File: config.mk
export PLATFORM = ihp-sg13g2
export DESIGN_NAME = imem_loader
export DESIGN_NICKNAME = d
export VERILOG_FILES = /design/src/rtl/g9_pkg.sv /design/src/rtl/byte_packer.sv /design/src/rtl/imem_loader.sv
export SDC_FILE = /design/constraint.sdc
export NUM_CORES = 1
export LEC_CHECK = 0
export ABC_CLOCK_PERIOD_IN_PS = 1670
export BUFFER_PORTS_ARGS = -buffer_cell sg13g2_buf_2
export CAP_MARGIN = 5
export CORE_MARGIN = 35
export CORE_UTILIZATION = 58
export DETAILED_ROUTE_END_ITERATION = 10
export GPL_ROUTABILITY_DRIVEN = 1
export GPL_TIMING_DRIVEN = 0
export HOLD_SLACK_MARGIN = 0.15
export PLACE_DENSITY = 0.88
export SLEW_MARGIN = 20
export SYNTH_ARGS = -nofsm -noshare
export SYNTH_HDL_FRONTEND = slang
export SYNTH_SLANG_ARGS = --single-unit
File: constraint.sdc
create_clock -name clk -period 1.67 [get_ports clk]
set_clock_uncertainty 0.05 [all_clocks]
set_input_delay 0.334 -clock clk [delete_from_list [all_inputs] [get_ports clk]]
set_output_delay 0.334 -clock clk [all_outputs]
set_load 0.03 [all_outputs]
File: src/rtl/g9_pkg.sv
// Shared definitions for the G9 boot loader: memory geometry, frame length
// width and the loader state encoding.
package g9_pkg;
  localparam int WORD_W    = 32;
  localparam int ADDR_W    = 9;
  localparam int MEM_WORDS = 1 << ADDR_W;
  localparam int LEN_W     = 16;

  typedef enum logic [2:0] {
    S_LEN_HI,
    S_LEN_LO,
    S_DATA,
    S_CHECK,
    S_DONE,
    S_ERROR
  } ld_state_e;
endpackage

File: src/rtl/byte_packer.sv
// 8->32 big-endian assembler: first byte lands in the MSBs. word_o and
// word_valid_o are registered, so the write pulse trails the 4th byte by one cycle.
module byte_packer
  import g9_pkg::*;
#(
  parameter int W = g9_pkg::WORD_W
) (
  input  logic         clk,
  input  logic         reset,
  input  logic [7:0]   byte_i,
  input  logic         byte_vld_i,
  output logic         last_byte_o,
  output logic         word_valid_o,
  output logic [W-1:0] word_o
);
  logic [1:0]   cnt_q;
  logic [W-9:0] asm_q;
  logic [W-1:0] word_q;
  logic         vld_q;

  assign last_byte_o  = (cnt_q == 2'd3);
  assign word_valid_o = vld_q;
  assign word_o       = word_q;

  always_ff @(posedge clk) begin
    if (reset) begin
      cnt_q  <= '0;
      asm_q  <= '0;
      word_q <= '0;
      vld_q  <= 1'b0;
    end else begin
      vld_q <= 1'b0;
      if (byte_vld_i) begin
        cnt_q <= cnt_q + 2'd1;
        asm_q <= {asm_q[W-17:0], byte_i};
        if (cnt_q == 2'd3) begin
          word_q <= {asm_q, byte_i};
          vld_q  <= 1'b1;
        end
      end
    end
  end
endmodule

File: src/rtl/imem_loader.sv
// Framed byte-stream loader for instruction memory port A. Holds the core in
// reset until a frame with a matching XOR checksum has been written.
module imem_loader #(
  parameter int WORD_W = g9_pkg::WORD_W,
  parameter int ADDR_W = g9_pkg::ADDR_W
) (
  input  logic              clk,
  input  logic              reset,
  input  logic [7:0]        rx_data,
  input  logic              rx_valid,
  output logic              rx_ready,
  output logic              imem_wea,
  output logic [ADDR_W-1:0] imem_addra,
  output logic [WORD_W-1:0] imem_dina,
  output logic              cpu_reset,
  output logic              load_done,
  output logic              load_error
);
  import g9_pkg::*;

  localparam logic [LEN_W-1:0]  MAX_N = LEN_W'(1 << ADDR_W);
  localparam logic [ADDR_W:0]   ONE_W = (ADDR_W+1)'(1);

  ld_state_e         state_q;
  logic [7:0]        len_hi_q;
  logic [7:0]        xor_q;
  logic [ADDR_W:0]   len_q;
  logic [ADDR_W:0]   wcnt_q;
  logic [ADDR_W-1:0] addr_q;
  logic              cpu_reset_q, done_q, err_q;

  logic             acc;
  logic [LEN_W-1:0] len_d;
  logic             last_byte;
  logic             word_valid;
  logic [7:0]       xor_d;

  assign rx_ready = ~reset & (state_q inside {S_LEN_HI, S_LEN_LO, S_DATA, S_CHECK});
  assign acc      = rx_valid & rx_ready;
  assign len_d    = {len_hi_q, rx_data};
  assign xor_d    = xor_q ^ rx_data;

  byte_packer #(.W(WORD_W)) u_pack (
    .clk          (clk),
    .reset        (reset),
    .byte_i       (rx_data),
    .byte_vld_i   (acc && state_q == S_DATA),
    .last_byte_o  (last_byte),
    .word_valid_o (word_valid),
    .word_o       (imem_dina)
  );

  assign imem_wea   = word_valid;
  assign imem_addra = addr_q;
  assign cpu_reset  = cpu_reset_q;
  assign load_done  = done_q;
  assign load_error = err_q;

  always_ff @(posedge clk) begin
    if (reset) begin
      state_q     <= S_LEN_HI;
      len_hi_q    <= '0;
      xor_q       <= '0;
      len_q       <= '0;
      wcnt_q      <= '0;
      cpu_reset_q <= 1'b1;
      done_q      <= 1'b0;
      err_q       <= 1'b0;
    end else if (acc) begin
      case (state_q)
        S_LEN_HI: begin
          len_hi_q <= rx_data;
          xor_q    <= xor_d;
          state_q  <= S_LEN_LO;
        end
        S_LEN_LO: begin
          xor_q <= xor_d;
          len_q <= len_d[ADDR_W:0];
          if (len_d > MAX_N) begin
            err_q   <= 1'b1;
            state_q <= S_ERROR;
          end else if (len_d == '0) begin
            state_q <= S_CHECK;
          end else begin
            state_q <= S_DATA;
          end
        end
        S_DATA: begin
          xor_q <= xor_d;
          if (last_byte) begin
            wcnt_q <= wcnt_q + ONE_W;
            if (wcnt_q + ONE_W == len_q) state_q <= S_CHECK;
          end
        end
        S_CHECK: begin
          if (rx_data == xor_q) begin
            done_q      <= 1'b1;
            cpu_reset_q <= 1'b0;
            state_q     <= S_DONE;
          end else begin
            err_q   <= 1'b1;
            state_q <= S_ERROR;
          end
        end
        default: state_q <= state_q;
      endcase
    end
  end

  // Address advances on the edge that ends the write pulse, so it holds the
  // word index for the whole pulse.
  always_ff @(posedge clk) begin
    if (reset)           addr_q <= '0;
    else if (word_valid) addr_q <= addr_q + 1'b1;
  end
endmodule

* Word level (Yosys, flattened, before mapping)
Cells that the tools add are included.
** Storage, ports and cells
- Bits in registers :: 110
- Bits of input ports :: 11
- Output and inout port bits :: 46
- Logic and storage cells :: 57
** Cells by class
- $add $sub $neg :: 3
- $lt $le $gt $ge :: 1
- Equal/unequal tests :: 10
- Muxes and demuxes :: 10
- Bitwise gates (word level) :: 5
- Reduce and logical (&&, ||, !) cells :: 15
** Operator list (number)
- 16-bit by 10-bit greater-than comparator with 1-bit output (second input constant) :: 1
- 16-bit logical NOT :: 1
- 3-bit case mux with 4 select lines :: 1
- 10-bit by 1-bit adder with 10-bit output (second input constant) :: 1
- 10-bit equality test :: 1
- 9-bit by 1-bit adder with 9-bit output (second input constant) :: 1
- 3-bit two-way mux :: 3
- 8-bit equality test :: 1
- 2-bit AND reduction :: 4
- 4-bit AND reduction :: 2
- 8-bit XOR :: 1
- 3-bit by 2-bit equality test with 1-bit output (second input constant) :: 2
- 3-bit AND reduction :: 2
- 1-bit two-way mux :: 5
- 2-bit by 1-bit inequality test with 1-bit output (second input constant) :: 2
- 2-bit inequality test (second input constant) :: 2
- 4-bit nonzero test :: 1
- 3-bit by 1-bit equality test with 1-bit output (second input constant) :: 1
- 3-bit logical NOT :: 1
- 3-bit OR reduction :: 1
- 2-bit by 1-bit adder with 2-bit output (second input constant) :: 1
- 1-bit AND :: 2
- 2-bit equality test (second input constant) :: 1
- 1-bit NOT :: 2
- 4 further kinds :: 4

* Logic depth before layout (Yosys ltp)
Gate-level depths: netlist (run 1).
- Word-level depth :: 7
- Gate-level depth with buffers :: 10
- Gate-level depth less buffers :: 7

* Cells and area by module
Synthesis (run 1) repeated with hierarchy kept, for this count alone.
** Second synthesis, totals
- Cell total of the unflattened synthesis :: 552
- Area, all modules :: 9861.2 um^2
** Modules (own cells, without submodules)
- byte_packer :: times used 1, cells an instance 258, area each 4984.2 um^2
- imem_loader :: times used 1, cells an instance 294, area each 4877.1 um^2

* Worst setup path before layout (run 1)
OpenSTA, ideal clock, no wires.
- Path kind :: input port to flip-flop
- Start :: in reset
- End :: reg u_pack.word_q[29] (netlist: u_pack.word_o[29])
- Library setup time :: 0.127 ns
- Arrival time :: 1.396 ns
- Required time :: 1.493 ns
- Setup slack :: 0.097 ns
- Cell stages on the path :: 10
- Buffers on the path :: 4
- Cells stage by stage :: nor2_1 nand4_1 buf_2 or2_1 buf_4 inv_2 buf_4 buf_4 nand2_1 o21ai_1
** Between the ends
- Cells in the longest elaborated chain, start to end :: 5
** Ends and longest elaborated chain
- start: declaration :: line imem_loader.sv:8 : input logic reset,
- 1-bit NOT :: line imem_loader.sv:38 : assign rx_ready = ~reset & (state_q inside {S_LEN_HI, S_LEN_LO, S_DATA, S_CHECK});
- 1-bit AND :: line imem_loader.sv:38
- 1-bit AND :: line imem_loader.sv:39 : assign acc = rx_valid & rx_ready;
- 1-bit logical AND :: line imem_loader.sv:47 : .byte_vld_i (acc && state_q == S_DATA),
- 2-bit AND reduction (no line)
- end signal: assignment :: line byte_packer.sv:37 : word_q <= {asm_q, byte_i};
- end: declaration :: line byte_packer.sv:18 : logic [W-1:0] word_q;
Parallel ways exist; a longest one is shown, timed or not.
A chain may end at the register's enable or synchronous reset.

* Worst setup path after layout (run 1)
- Start :: reg wcnt_q[0]
- End :: reg state_q[0]
** Between the ends
- Cells in the longest elaborated chain, start to end :: 4
** Ends and longest elaborated chain
- start: declaration :: line imem_loader.sv:28 : logic [ADDR_W:0] wcnt_q;
- start signal: assignment :: line imem_loader.sv:91 : wcnt_q <= wcnt_q + ONE_W;
- 10-bit by 1-bit adder with 10-bit output :: line imem_loader.sv:92 : if (wcnt_q + ONE_W == len_q) state_q <= S_CHECK;
- 10-bit equality test :: line imem_loader.sv:92
- 2-bit by 1-bit inequality test with 1-bit output (no line)
- 4-bit AND reduction (no line)
- end signal: assignment :: line imem_loader.sv:105 : default: state_q <= state_q;
- end: declaration :: line imem_loader.sv:24 : ld_state_e state_q;
Every way passes these cells.

==> results of run 1 <==
final cells by class:
class / instances / area [µm²]
Sequential cell: 110 / 5390
Fill cell: 704 / 4490
Multi-Input combinational cell: 399 / 3690
Tie cell: 110 / 798
Timing Repair Buffer: 84 / 733
Buffer: 44 / 434
Clock buffer: 17 / 392
Inverter: 9 / 50.8
Clock inverter: 2 / 10.9
placed cells by master (no fill, tap or decap), drive strengths merged:
cell type	count
a21o	2
a21oi	55
a221oi	2
a22oi	2
and2	6
and3	1
and4	2
buf	144
dfrbpq	110
dlygate4sd3	1
inv	11
mux2	10
nand2	143
nand2b	22
nand3	7
nand3b	1
nand4	5
nor2	39
nor2b	9
nor3	8
nor4	3
o21ai	36
or2	3
or3	2
or4	1
tiehi	110
xnor2	21
xor2	19
per-layer routing:
| layer | vias to the layer above | track usage, % | share of wire (%) |
|---|---|---|---|
| Metal5 | - | 0 | 0 |
| Metal4 | 0 | 0 | 3.8 |
| Metal3 | 131 | 10.3 | 44 |
| Metal2 | 1952 | 16.4 | 52 |
| Metal1 | 2229 | - | - |
worst max-delay path, cell delays in order, from the launching register on:
cell and delay, ns:
sg13g2_dfrbpq_1 0.19, sg13g2_buf_8 0.07, sg13g2_buf_2 0.10, sg13g2_nand4_1 0.11, sg13g2_buf_2 0.12, sg13g2_buf_1 0.07, sg13g2_or3_2 0.17, sg13g2_a221oi_1 0.18
sg13g2_nand4_1 0.22, sg13g2_a221oi_1 0.16
path summary, 6_finish.rpt:
check                      end             start  depth (start not counted)  slack, ns
min reg2reg  u_pack.word_o[27]  u_pack.asm_q[19]                          2       0.25
min                 state_q[1]          rx_valid                          4       0.24
max reg2reg         state_q[0]         wcnt_q[0]                          9       0.09
max                 state_q[0]         wcnt_q[0]                          9       0.09
power by group through the flow:
stage          clock [W]  sequential, W  combinational, W
6_report         0.00134        0.00361          0.000208
5_1_grt          0.00144        0.00361          0.000229
4_1_cts          0.00136        0.00361          0.000200
3_5_place_dp           0        0.00365          0.000199
3_3_place_gp           0        0.00365          0.000183
2_1_floorplan          0        0.00365          0.000146
through the flow:
step           instance area, µm²  power [W]  TNS, ns  util [%]  hold slack (ns)
6_report                    11500    0.00516        0      71.9            0.237
5_1_grt                     11500    0.00528  -0.0347      71.9            0.232
4_1_cts                     11500    0.00517        0      71.7            0.214
3_5_place_dp                11000    0.00385   -10.52      68.8            0.231
3_3_place_gp                10800    0.00383        0      67.5            0.229
2_1_floorplan               10400    0.00380        0         -            0.212
flip-flops by register name (all words and copies together) (netlist names):
signal               flops
state_q                  3
xor_q                    8
u_pack.cnt_q             2
len_q                   10
len_hi_q                 8
imem_addra               9
load_error               1
u_pack.asm_q            24
u_pack.word_o           32
cpu_reset                1
wcnt_q                  10
u_pack.word_valid_o      1
load_done                1
cells by family (layout without fill, tap and decap cells):
| kind of cell | count (synthesis) | count (layout) | synth area share [%] |
|---|---|---|---|
| other | 1 | 110 | 0.0759 |
| buffers and inverters | 54 | 156 | 5.08 |
| XOR/XNOR | 40 | 40 | 6.07 |
| multiplexers | 10 | 10 | 1.90 |
| AO/OA/AOI/OAI | 97 | 97 | 9.43 |
| AND/OR/NAND/NOR | 252 | 252 | 21.1 |
| flip-flops | 110 | 110 | 56.3 |
what timing repair did:
action,CTS,global route
setup buffers,3,4
endpoints found under the setup margin,35,29
hold buffers,1,0
pin swaps,2,5
endpoints found under the hold margin,1,0
gates resized for setup,9,5
==> qor.tcl, run 1 <==
set qor(cts_num_sinks) 110
set qor(numPlacedInstances) 749
set qor(metal3_length_um) 8480
set qor(slew_viol_final) 0
set qor(finalNonFillerCells) 775
set qor(violations) {fanout limit}
set qor(vdd.ir_drop.worst_uv) 4750
set qor(dpl_worst_slack_ns) -0.447
set qor(combPwrFrac_pct) 4.0
set qor(fp.dieH_um) 198
set qor(postRouteAntennaNets) 0
set qor(worst-endpoint-arrival_ns) 1.73
set qor(drv_cap) 0
set qor(p_seq_share_pct) 70.1
set qor(i_o_pin_cnt) 57
set qor(synth_largest_area_cell) {sg13g2_dfrbpq_1}
set qor(cts-root-to-sink-buffers) 2
set qor(global_route.overflow_total) 0
set qor(final_min_period_over_clock_period_pct) 94.8
set qor(syn-cell-area_mm2) 0.00957
set qor(timing.final.setup_violations) 0
set qor(p_per_area_mw_per_mm2) 449
set qor(hold_class) {in2reg}
set qor(grt_pass1_vias) 4319
set qor(drive_gt1_share_pct) 12.6
set qor(synth-seq-cells) 110
set qor(globalRouteTotalUtil_pct) 6.54
set qor(layout-area-overhead-vs-synth_pct) 20.2
set qor(clk_latency_ns) 0.34
set qor(layout_min_cycle_time_ns) 1.58
set qor(synthFlopType) {sg13g2_dfrbpq_1}
set qor(maximum_number_of_pins_on_one_net_before_global_route_repair) 17
set qor(initialDrtViolationCount) 199
set qor(yosysTopAreaCellShare_pct) 56.3
set qor(switching_share_pct) 14.7
set qor(clock_power_share_pct) 25.9
set qor(antenna_fix_cells) 0
set qor(floorplan.initialDensity_pct) 59.8
set qor(synthesis.area_per_instance_um2) 17.0
set qor(worst_setup_path_start_kind) {flip-flop}
set qor(antenna_found_initial) 0
set qor(final_critical_path_setup_slack_ns) 0.0869
set qor(cts.root.buffer_cell) {sg13g2_buf_4}
set qor(avgRoutedWirePerCell_um) 24.7
set qor(power_switching_w) 0.000760
set qor(coreArea_mm2) 0.0160
set qor(n_tap_cell) 0
set qor(dp_hpwl_um) 15100
set qor(synth.most_common_cell) {sg13g2_nand2_1}
set qor(route.final.wire_length_um) 19200
set qor(metal4WireLength_um) 732
set qor(timing_hold_violations_final) 0
set qor(fmaxAchievable_ghz) 0.632
set qor(criticalPathCategory) {reg2reg}
set qor(endpoint_kind) {flip-flop}
set qor(grt_first_pass_wirelength_um) 29600
set qor(number_of_i_o_port_buffers) 48
set qor(gp_routability_congestion) 0.506
set qor(finalNetCount) 786
set qor(synth.area.top_cells) {sg13g2_dfrbpq_1 56%, sg13g2_nand2_1 11%, sg13g2_a21oi_1 5.2%}
set qor(drv_fanout) 1
set qor(tritoncts) {built}
set qor(ys_top_cells_by_count) {143 x sg13g2_nand2_1, 110 x sg13g2_dfrbpq_1, 55 x sg13g2_a21oi_1}
set qor(worst_slew_pin_slew_ns) 0.334
set qor(post-route-drc-count) 0
set qor(number_of_cts_inserted_buffers) 17
set qor(cellLeakagePower_nw) 346
set qor(crit_fanout) 8
set qor(crit_required_ns) 1.81
set qor(run_status) {complete, but fails checks}
set qor(netlist_instances) 564
set qor(slew_headroom_pct) 86.7
set qor(vias_per_cell) 5.56
set qor(fp.dieArea_mm2) 0.0394
set qor(detail_route.wirelength.metal2_um) 9960
set qor(die-width_um) 198
set qor(seq_area_frac_synth_pct) 56.3
set qor(synth_cell_types) 34
set qor(power_report.internal_total_w) 0.00440
set qor(synth-warning-count) 1
set qor(vias) 4312
set qor(clkSlewWorstSetupHoldPaths_ns) 0.04
set qor(std_cell_rows) 33
set qor(drt-pass1-iter-count) 5
set qor(cts-htree-levels) 4
Note: power is estimated with default switching activity, not from simulation.
==> run 2, diff against run 1 <==
CORE_UTILIZATION = 59   (was 58)
PLACE_DENSITY = 0.89   (was 0.88)
SYNTH_HIERARCHICAL = 1   (was not set)
==> run 2 against run 1 <==
Compared with the run above:
- the flow still finishes with violations (fanout limit)
- non-clock buffer count shrank 14
- critical path type is now in2out
- synthesized area grew 3.1%
- largest cell class unchanged
- final cell count fell by 1.5%
- first-iteration DRC count rose by 3.0%
- combinational power about the same
==> qor.tcl, run 2 <==
set qor(drt-pass1-iter-count) 4
set qor(final_cell_mix) {110 x sg13g2_dfrbpq_1, 110 x sg13g2_tiehi, 108 x sg13g2_nand2_1, 62 x sg13g2_buf_2, 54 x sg13g2_a21oi_1}
set qor(r2r-end) {u_pack/word_o[16]}
set qor(antenna_fix_cells) 0
set qor(grt_pass1_vias) 4280
set qor(synth-seq-cells) 110
set qor(layout_min_cycle_time_ns) 1.55
set qor(route.final.wire_length_um) 18600
set qor(syn-cell-area_mm2) 0.00986
set qor(drv_cap) 0
set qor(drive_gt1_share_pct) 20.1
set qor(cts-root-to-sink-buffers) 2
set qor(hold_class) {in2reg}
set qor(rrSetupSlack_ns) 0.12
set qor(yosysTopAreaCellShare_pct) 54.6
set qor(postRouteAntennaNets) 0
set qor(final_min_period_over_clock_period_pct) 92.7
set qor(coreArea_mm2) 0.0161
set qor(synth.area.top_cells) {sg13g2_dfrbpq_1 55%, sg13g2_nand2_1 7.9%, sg13g2_a21oi_1 5.0%}
set qor(tritoncts) {built}
set qor(grt_first_pass_wirelength_um) 28900
set qor(gp_routability_congestion) 0.517
set qor(dpl_worst_slack_ns) -0.177
set qor(synth.most_common_cell) {sg13g2_dfrbpq_1}
set qor(i_o_pin_cnt) 57
set qor(netlist_instances) 552
set qor(maximum_number_of_pins_on_one_net_before_global_route_repair) 17
set qor(synth_cell_types) 34
set qor(global_route.overflow_total) 0
set qor(critPathSlowestCell) {sg13g2_buf_2}
set qor(drv_fanout) 1
set qor(totalNegativeSetupSlack_ns) 0
set qor(worst_setup_path_start_kind) {input port}
set qor(clk_latency_ns) 0.34
set qor(grt_setup_unrepaired) {false}
set qor(largest_reg_flops) 32
set qor(floorplan.initialDensity_pct) 61.2
set qor(worst_r2r_startpoint) {state_q[2]}
set qor(number_of_i_o_port_buffers) 56
set qor(violations) {fanout limit}
set qor(cellLeakagePower_nw) 337
set qor(vdd.ir_drop.worst_uv) 4610
set qor(avgRoutedWirePerCell_um) 24.3
set qor(ys_top_cells_by_count) {110 x sg13g2_dfrbpq_1, 108 x sg13g2_nand2_1, 54 x sg13g2_a21oi_1}
set qor(synth_largest_area_cell) {sg13g2_dfrbpq_1}
set qor(vias) 4174
set qor(metal3_length_um) 7690
set qor(holdBufCountCts) 0
set qor(globalRouteTotalUtil_pct) 6.32
set qor(cts-htree-levels) 4
set qor(clkSlewWorstSetupHoldPaths_ns) 0.04
set qor(seq_area_frac_synth_pct) 54.6
set qor(p_per_area_mw_per_mm2) 438
set qor(crit_required_ns) 1.29
set qor(dp_hpwl_um) 14500
set qor(synthFlopType) {sg13g2_dfrbpq_1}
set qor(fp.dieH_um) 199
set qor(n_tap_cell) 0
set qor(slew_viol_final) 0
set qor(fmaxAchievable_ghz) 0.646
set qor(timing_hold_violations_final) 0
set qor(run_status) {complete, but fails checks}
set qor(post-layout-total-power_w) 0.00516
set qor(crit_fanout) 8
set qor(cp_slowest_stage_delay_ns) 0.18
set qor(final_critical_path_setup_slack_ns) 0.122
set qor(finalNetCount) 774
set qor(timing.final.setup_violations) 0
set qor(crit_path_cell_trace) {buf_2 -> buf_1 -> buf_1 -> buf_1 -> buf_2 -> nor2_1 -> buf_2}
set qor(critPathCapture) {rx_ready}
set qor(post-route-drc-count) 0
set qor(rr_worst_depth) 10
set qor(worst_slew_pin_slew_ns) 0.353
set qor(std_cell_rows) 33
set qor(cts_num_sinks) 110
set qor(synth-warning-count) 4
set qor(worst_setup_path_startpoint) {reset}
set qor(layout-area-overhead-vs-synth_pct) 19.3
set qor(synthesis.area_per_instance_um2) 17.9
set qor(detail_route.wirelength.metal2_um) 10000
set qor(endpoint_kind) {output pin}
set qor(number_of_cts_inserted_buffers) 17
set qor(antenna_found_initial) 0
set qor(slew_headroom_pct) 85.9
set qor(die-width_um) 199
set qor(worst-endpoint-arrival_ns) 1.16
set qor(criticalPathCategory) {in2out}
set qor(metal4WireLength_um) 799
set qor(vias_per_cell) 5.47
set qor(fp.dieArea_mm2) 0.0397
set qor(route.top_layer_used) {Metal5}
set qor(initialDrtViolationCount) 205
set qor(cts.root.buffer_cell) {sg13g2_buf_4}
==> run 2: cell types whose count changed after synthesis, sizes merged, moves of 2 or more <==
cell    before  now
o21ai       36    3
buf         45   30
and2         6    2
nor2b        9    5
mux2        10    1
nand3        7    9
nor4         3    7
nand2      143  138
nor2        39   43
a21oi       55   84
xnor2       21   25
nand4        5    7
or3          2    0
nand2b      22   38
==> run 2: repair_timing <==
item                                    in CTS  in global routing
resized for setup                            0                  1
pin swaps                                    1                  0
setup buffers                                2                  0
endpoints found under the setup margin      24                  1
==> run 2: cell type report <==
cell class | instances | area (µm²)
Buffer | 30 | 466
Clock inverter | 2 | 10.9
Timing Repair Buffer | 84 | 715
Multi-Input combinational cell | 402 | 3940
Tie cell | 110 | 798
Sequential cell | 110 | 5390
Inverter | 8 | 56.2
Clock buffer | 17 | 392
Fill cell | 715 | 4340
==> run 2: metrics by stage <==
| step | hold WS, ns | utilization [%] | area, µm² | cells |
|---|---|---|---|---|
| 2_1_floorplan | 0.221 | - | 10600 | 660 |
| 3_3_place_gp | 0.232 | 69.2 | 11200 | 716 |
| 3_5_place_dp | 0.238 | 70.4 | 11300 | 742 |
| 4_1_cts | 0.174 | 73.0 | 11800 | 763 |
| 5_1_grt | 0.160 | 73.0 | 11800 | 763 |
| 6_report | 0.180 | 73.0 | 11800 | 763 |
==> run 2: cells by family after synthesis <==
| logic type | share of synthesized area [%] |
|---|---|
| buffers and inverters | 5.30 |
| other | 0.147 |
| muxes | 0.184 |
| and+or+nand+nor | 22.9 |
| DFF | 54.6 |
| AOI/OAI and AO/OA | 10.3 |
| xor gates and xnor gates | 6.48 |
==> run 2: power breakdown <==
group          internal, W  switching (W)  total (W)
Combinational    0.0000677       0.000139   0.000207
Clock             0.000727       0.000609    0.00134
Sequential         0.00360      0.0000171    0.00361
==> run 2: how the worst min path moves through the flow <==
stage | start | end | depth (start not counted)
after floorplan | u_pack/asm_q[23] | u_pack/word_o[31] | 2
after global placement | load_done | load_done | 2
after detailed placement | u_pack/asm_q[17] | u_pack/word_o[25] | 2
after CTS | rx_data[1] | u_pack/word_o[1] | 3
after global routing | rx_data[1] | u_pack/word_o[1] | 3
final | rx_data[1] | u_pack/word_o[1] | 3
==> run 2: worst max-delay path: cells and delay by family <==
family	cells	cell delay (ns)
and+or+nand+nor	1	0.05
buffers and inverters	6	0.77
==> run 2: per-layer routing <==
metal | up-vias | GRT usage, %
Metal2 | 1833 | 16.4
Metal3 | 136 | 9.51
Metal5 | - | 0
Metal1 | 2201 | -
Metal4 | 4 | 0.0998
==> run 3, diff against run 2 <==
CELL_PAD_IN_SITES_DETAIL_PLACEMENT = 0   (was not set)
CELL_PAD_IN_SITES_GLOBAL_PLACEMENT = 2   (was not set)
CORE_UTILIZATION = 40   (was 59)
PLACE_DENSITY = 0.88   (was 0.89)
==> run 3 against run 2 <==
Compared with the run above:
- the flow still finishes with violations (fanout limit)
- first-iteration DRC count fell by 32%
- critical path depth stayed put
- core utilization decreased by 22 points
- register-to-register slack gained 0.03 ns
- combinational power is essentially flat
- final area up 3.1%
- clock-buffer cell count is the same
- highest routed layer is now Metal4
==> qor.tcl, run 3 (synthesized netlist as in run 2, its figures left out) <==
set qor(drive_gt1_share_pct) 20.2
set qor(gp_routability_congestion) 0.504
set qor(number_of_i_o_port_buffers) 56
set qor(power_switching_w) 0.000903
set qor(final_cell_mix) {110 x sg13g2_dfrbpq_1, 110 x sg13g2_tiehi, 108 x sg13g2_nand2_1, 63 x sg13g2_buf_2, 54 x sg13g2_a21oi_1}
set qor(switching_share_pct) 15.0
set qor(power_report.internal_total_w) 0.00511
set qor(metal4WireLength_um) 30
set qor(clk_latency_ns) 0.30
set qor(global_route.overflow_total) 0
set qor(dp_hpwl_um) 14800
set qor(cts-root-to-sink-buffers) 2
set qor(endpoint_kind) {output pin}
set qor(coreArea_mm2) 0.0237
set qor(postRouteAntennaNets) 0
set qor(die-width_um) 227
set qor(dpl_worst_slack_ns) -0.173
set qor(metal3_length_um) 9110
set qor(worst_setup_path_startpoint) {reset}
set qor(cp_common_cell) {sg13g2_buf_2}
set qor(n_tap_cell) 0
set qor(final_critical_path_setup_slack_ns) 0.114
set qor(rrSetupSlack_ns) 0.15
set qor(vias) 4016
set qor(combPwrFrac_pct) 3.4
set qor(timing.final.setup_violations) 0
set qor(fmaxAchievable_ghz) 0.642
set qor(globalRouteTotalUtil_pct) 4.99
set qor(multi_input_area_mm2) 0.00394
set qor(clock_power_share_pct) 36.4
set qor(number_of_cts_inserted_buffers) 17
set qor(largest_reg_flops) 32
set qor(drv_fanout) 1
set qor(initialDrtViolationCount) 140
set qor(finalNetCount) 774
set qor(layout-area-overhead-vs-synth_pct) 22.9
set qor(avgRoutedWirePerCell_um) 24.7
set qor(detail_route.wirelength.metal2_um) 9720
set qor(fp.dieH_um) 227
set qor(tritoncts) {built}
set qor(crit_required_ns) 1.29
set qor(std_cell_rows) 40
set qor(fp.dieArea_mm2) 0.0515
set qor(slew_viol_final) 0
set qor(crit_path_cell_trace) {buf_2 -> buf_1 -> buf_1 -> buf_2 -> buf_2 -> nor2_1 -> buf_2}
set qor(totalNegativeSetupSlack_ns) 0
set qor(timing.critical_path.buf_inv) 6
set qor(seqCellArea_mm2) 0.00539
set qor(vdd.ir_drop.worst_uv) 12200
set qor(grt_pass1_vias) 4408
set qor(critPathSlowestCell) {sg13g2_buf_1}
set qor(route.final.wire_length_um) 18900
set qor(grt_setup_unrepaired) {false}
set qor(cts.root.buffer_cell) {sg13g2_buf_8}
set qor(floorplan.initialDensity_pct) 41.6
set qor(worst_r2r_startpoint) {state_q[2]}
set qor(criticalPathCategory) {in2out}
set qor(fillerInstances) 1375
set qor(layout_min_cycle_time_ns) 1.56
set qor(i_o_pin_cnt) 57
set qor(cts_num_sinks) 110
set qor(holdCritStartpoint) {rx_data[5]}
set qor(holdBufCountCts) 0
set qor(vias_per_cell) 5.26
set qor(worst_slew_pin_slew_ns) 0.347
set qor(hold_class) {in2reg}
set qor(p_seq_share_pct) 60.2
set qor(cellLeakagePower_nw) 786
set qor(slew_headroom_pct) 86.2
set qor(final_min_period_over_clock_period_pct) 93.2
set qor(timing_hold_violations_final) 0
set qor(p_per_area_mw_per_mm2) 496
set qor(antenna_fix_cells) 0
set qor(worst_setup_path_start_kind) {input port}
set qor(crit_fanout) 8
set qor(run_status) {complete, but fails checks}
set qor(route.top_layer_used) {Metal4}
set qor(drv_cap) 0
set qor(cts-htree-levels) 4
set qor(timing.critical_path.max_delay_family) {buffers and inverters}
set qor(post-route-drc-count) 0
set qor(maximum_number_of_pins_on_one_net_before_global_route_repair) 17
set qor(cp_slowest_stage_delay_ns) 0.18
set qor(violations) {fanout limit}
set qor(clkSlewWorstSetupHoldPaths_ns) 0.03
set qor(antenna_found_initial) 0
set qor(worst-endpoint-arrival_ns) 1.17
set qor(drt-pass1-iter-count) 4
set qor(grt_first_pass_wirelength_um) 29300
[run 3: cell count changes in the layout (fill, tap and decap cells not counted)]
| cell | change |
|---|---|
| sg13g2_buf_16 | +16 |
| sg13g2_buf_2 | +1 |
| sg13g2_buf_4 | -1 |
| sg13g2_buf_1 | -1 |
| sg13g2_buf_8 | -15 |
[run 3: timing repair]
item	in CTS	in global routing
cloned	0	0
pin swaps	1	0
gates resized for setup	1	1
setup endpoints to repair	25	1
setup buffers	2	0
[run 3: worst register-to-register path, stage by stage (launching register included)]
cell and delay [ns]:
sg13g2_dfrbpq_1 0.19, sg13g2_nand2b_1 0.10, sg13g2_nor4_2 0.13, sg13g2_buf_2 0.12, sg13g2_buf_8 0.08, sg13g2_and3_1 0.12
sg13g2_buf_8 0.10, sg13g2_buf_16 0.08, sg13g2_buf_1 0.22, sg13g2_nand2_2 0.12, sg13g2_a21oi_2 0.07
[run 3: metal layers]
layer / global-route usage (%) / vias up
Metal5: 0 / -
Metal4: 0 / 0
Metal3: 8.80 / 10
Metal2: 11.4 / 1800
Metal1: - / 2206
[run 3: final timing paths]
path / cells after the start / endpoint
worst min register to register: 2 / u_pack/word_o[31]
worst max-delay path: 7 / rx_ready
worst max register to register: 10 / u_pack/word_o[15]
worst min-delay path: 3 / u_pack/word_o[5]
[run 3: area by class of cell]
class	count	share of cell area, %
flip-flops and latches	110	44.5
clock inverters	2	0.0898
plain buffers	30	3.86
clock buffers	17	6.18
repair buffers	84	5.90
multi-input cells	402	32.5
inverters	8	0.464
tie cells	110	6.59
[run 3: through the flow]
stage	power, W	cells	hold slack, ns	utilization (%)	cell area, µm²
6_report	0.00601	763	0.239	51.1	12100
3_3_place_gp	0.00384	716	0.232	47.0	11200
4_1_cts	0.00606	763	0.229	51.1	12100
3_5_place_dp	0.00386	742	0.232	47.8	11300
5_1_grt	0.00617	763	0.232	51.1	12100
2_1_floorplan	0.00378	660	0.221	-	10600
[run 3: power groups by stage]
| stage | logic (W) | clock network, W | registers (W) |
|---|---|---|---|
| after floorplan | 0.000131 | 0 | 0.00365 |
| after global placement | 0.000190 | 0 | 0.00365 |
| after detailed placement | 0.000202 | 0 | 0.00365 |
| after CTS | 0.000204 | 0.00223 | 0.00362 |
| after global routing | 0.000232 | 0.00232 | 0.00362 |
| final | 0.000205 | 0.00219 | 0.00362 |
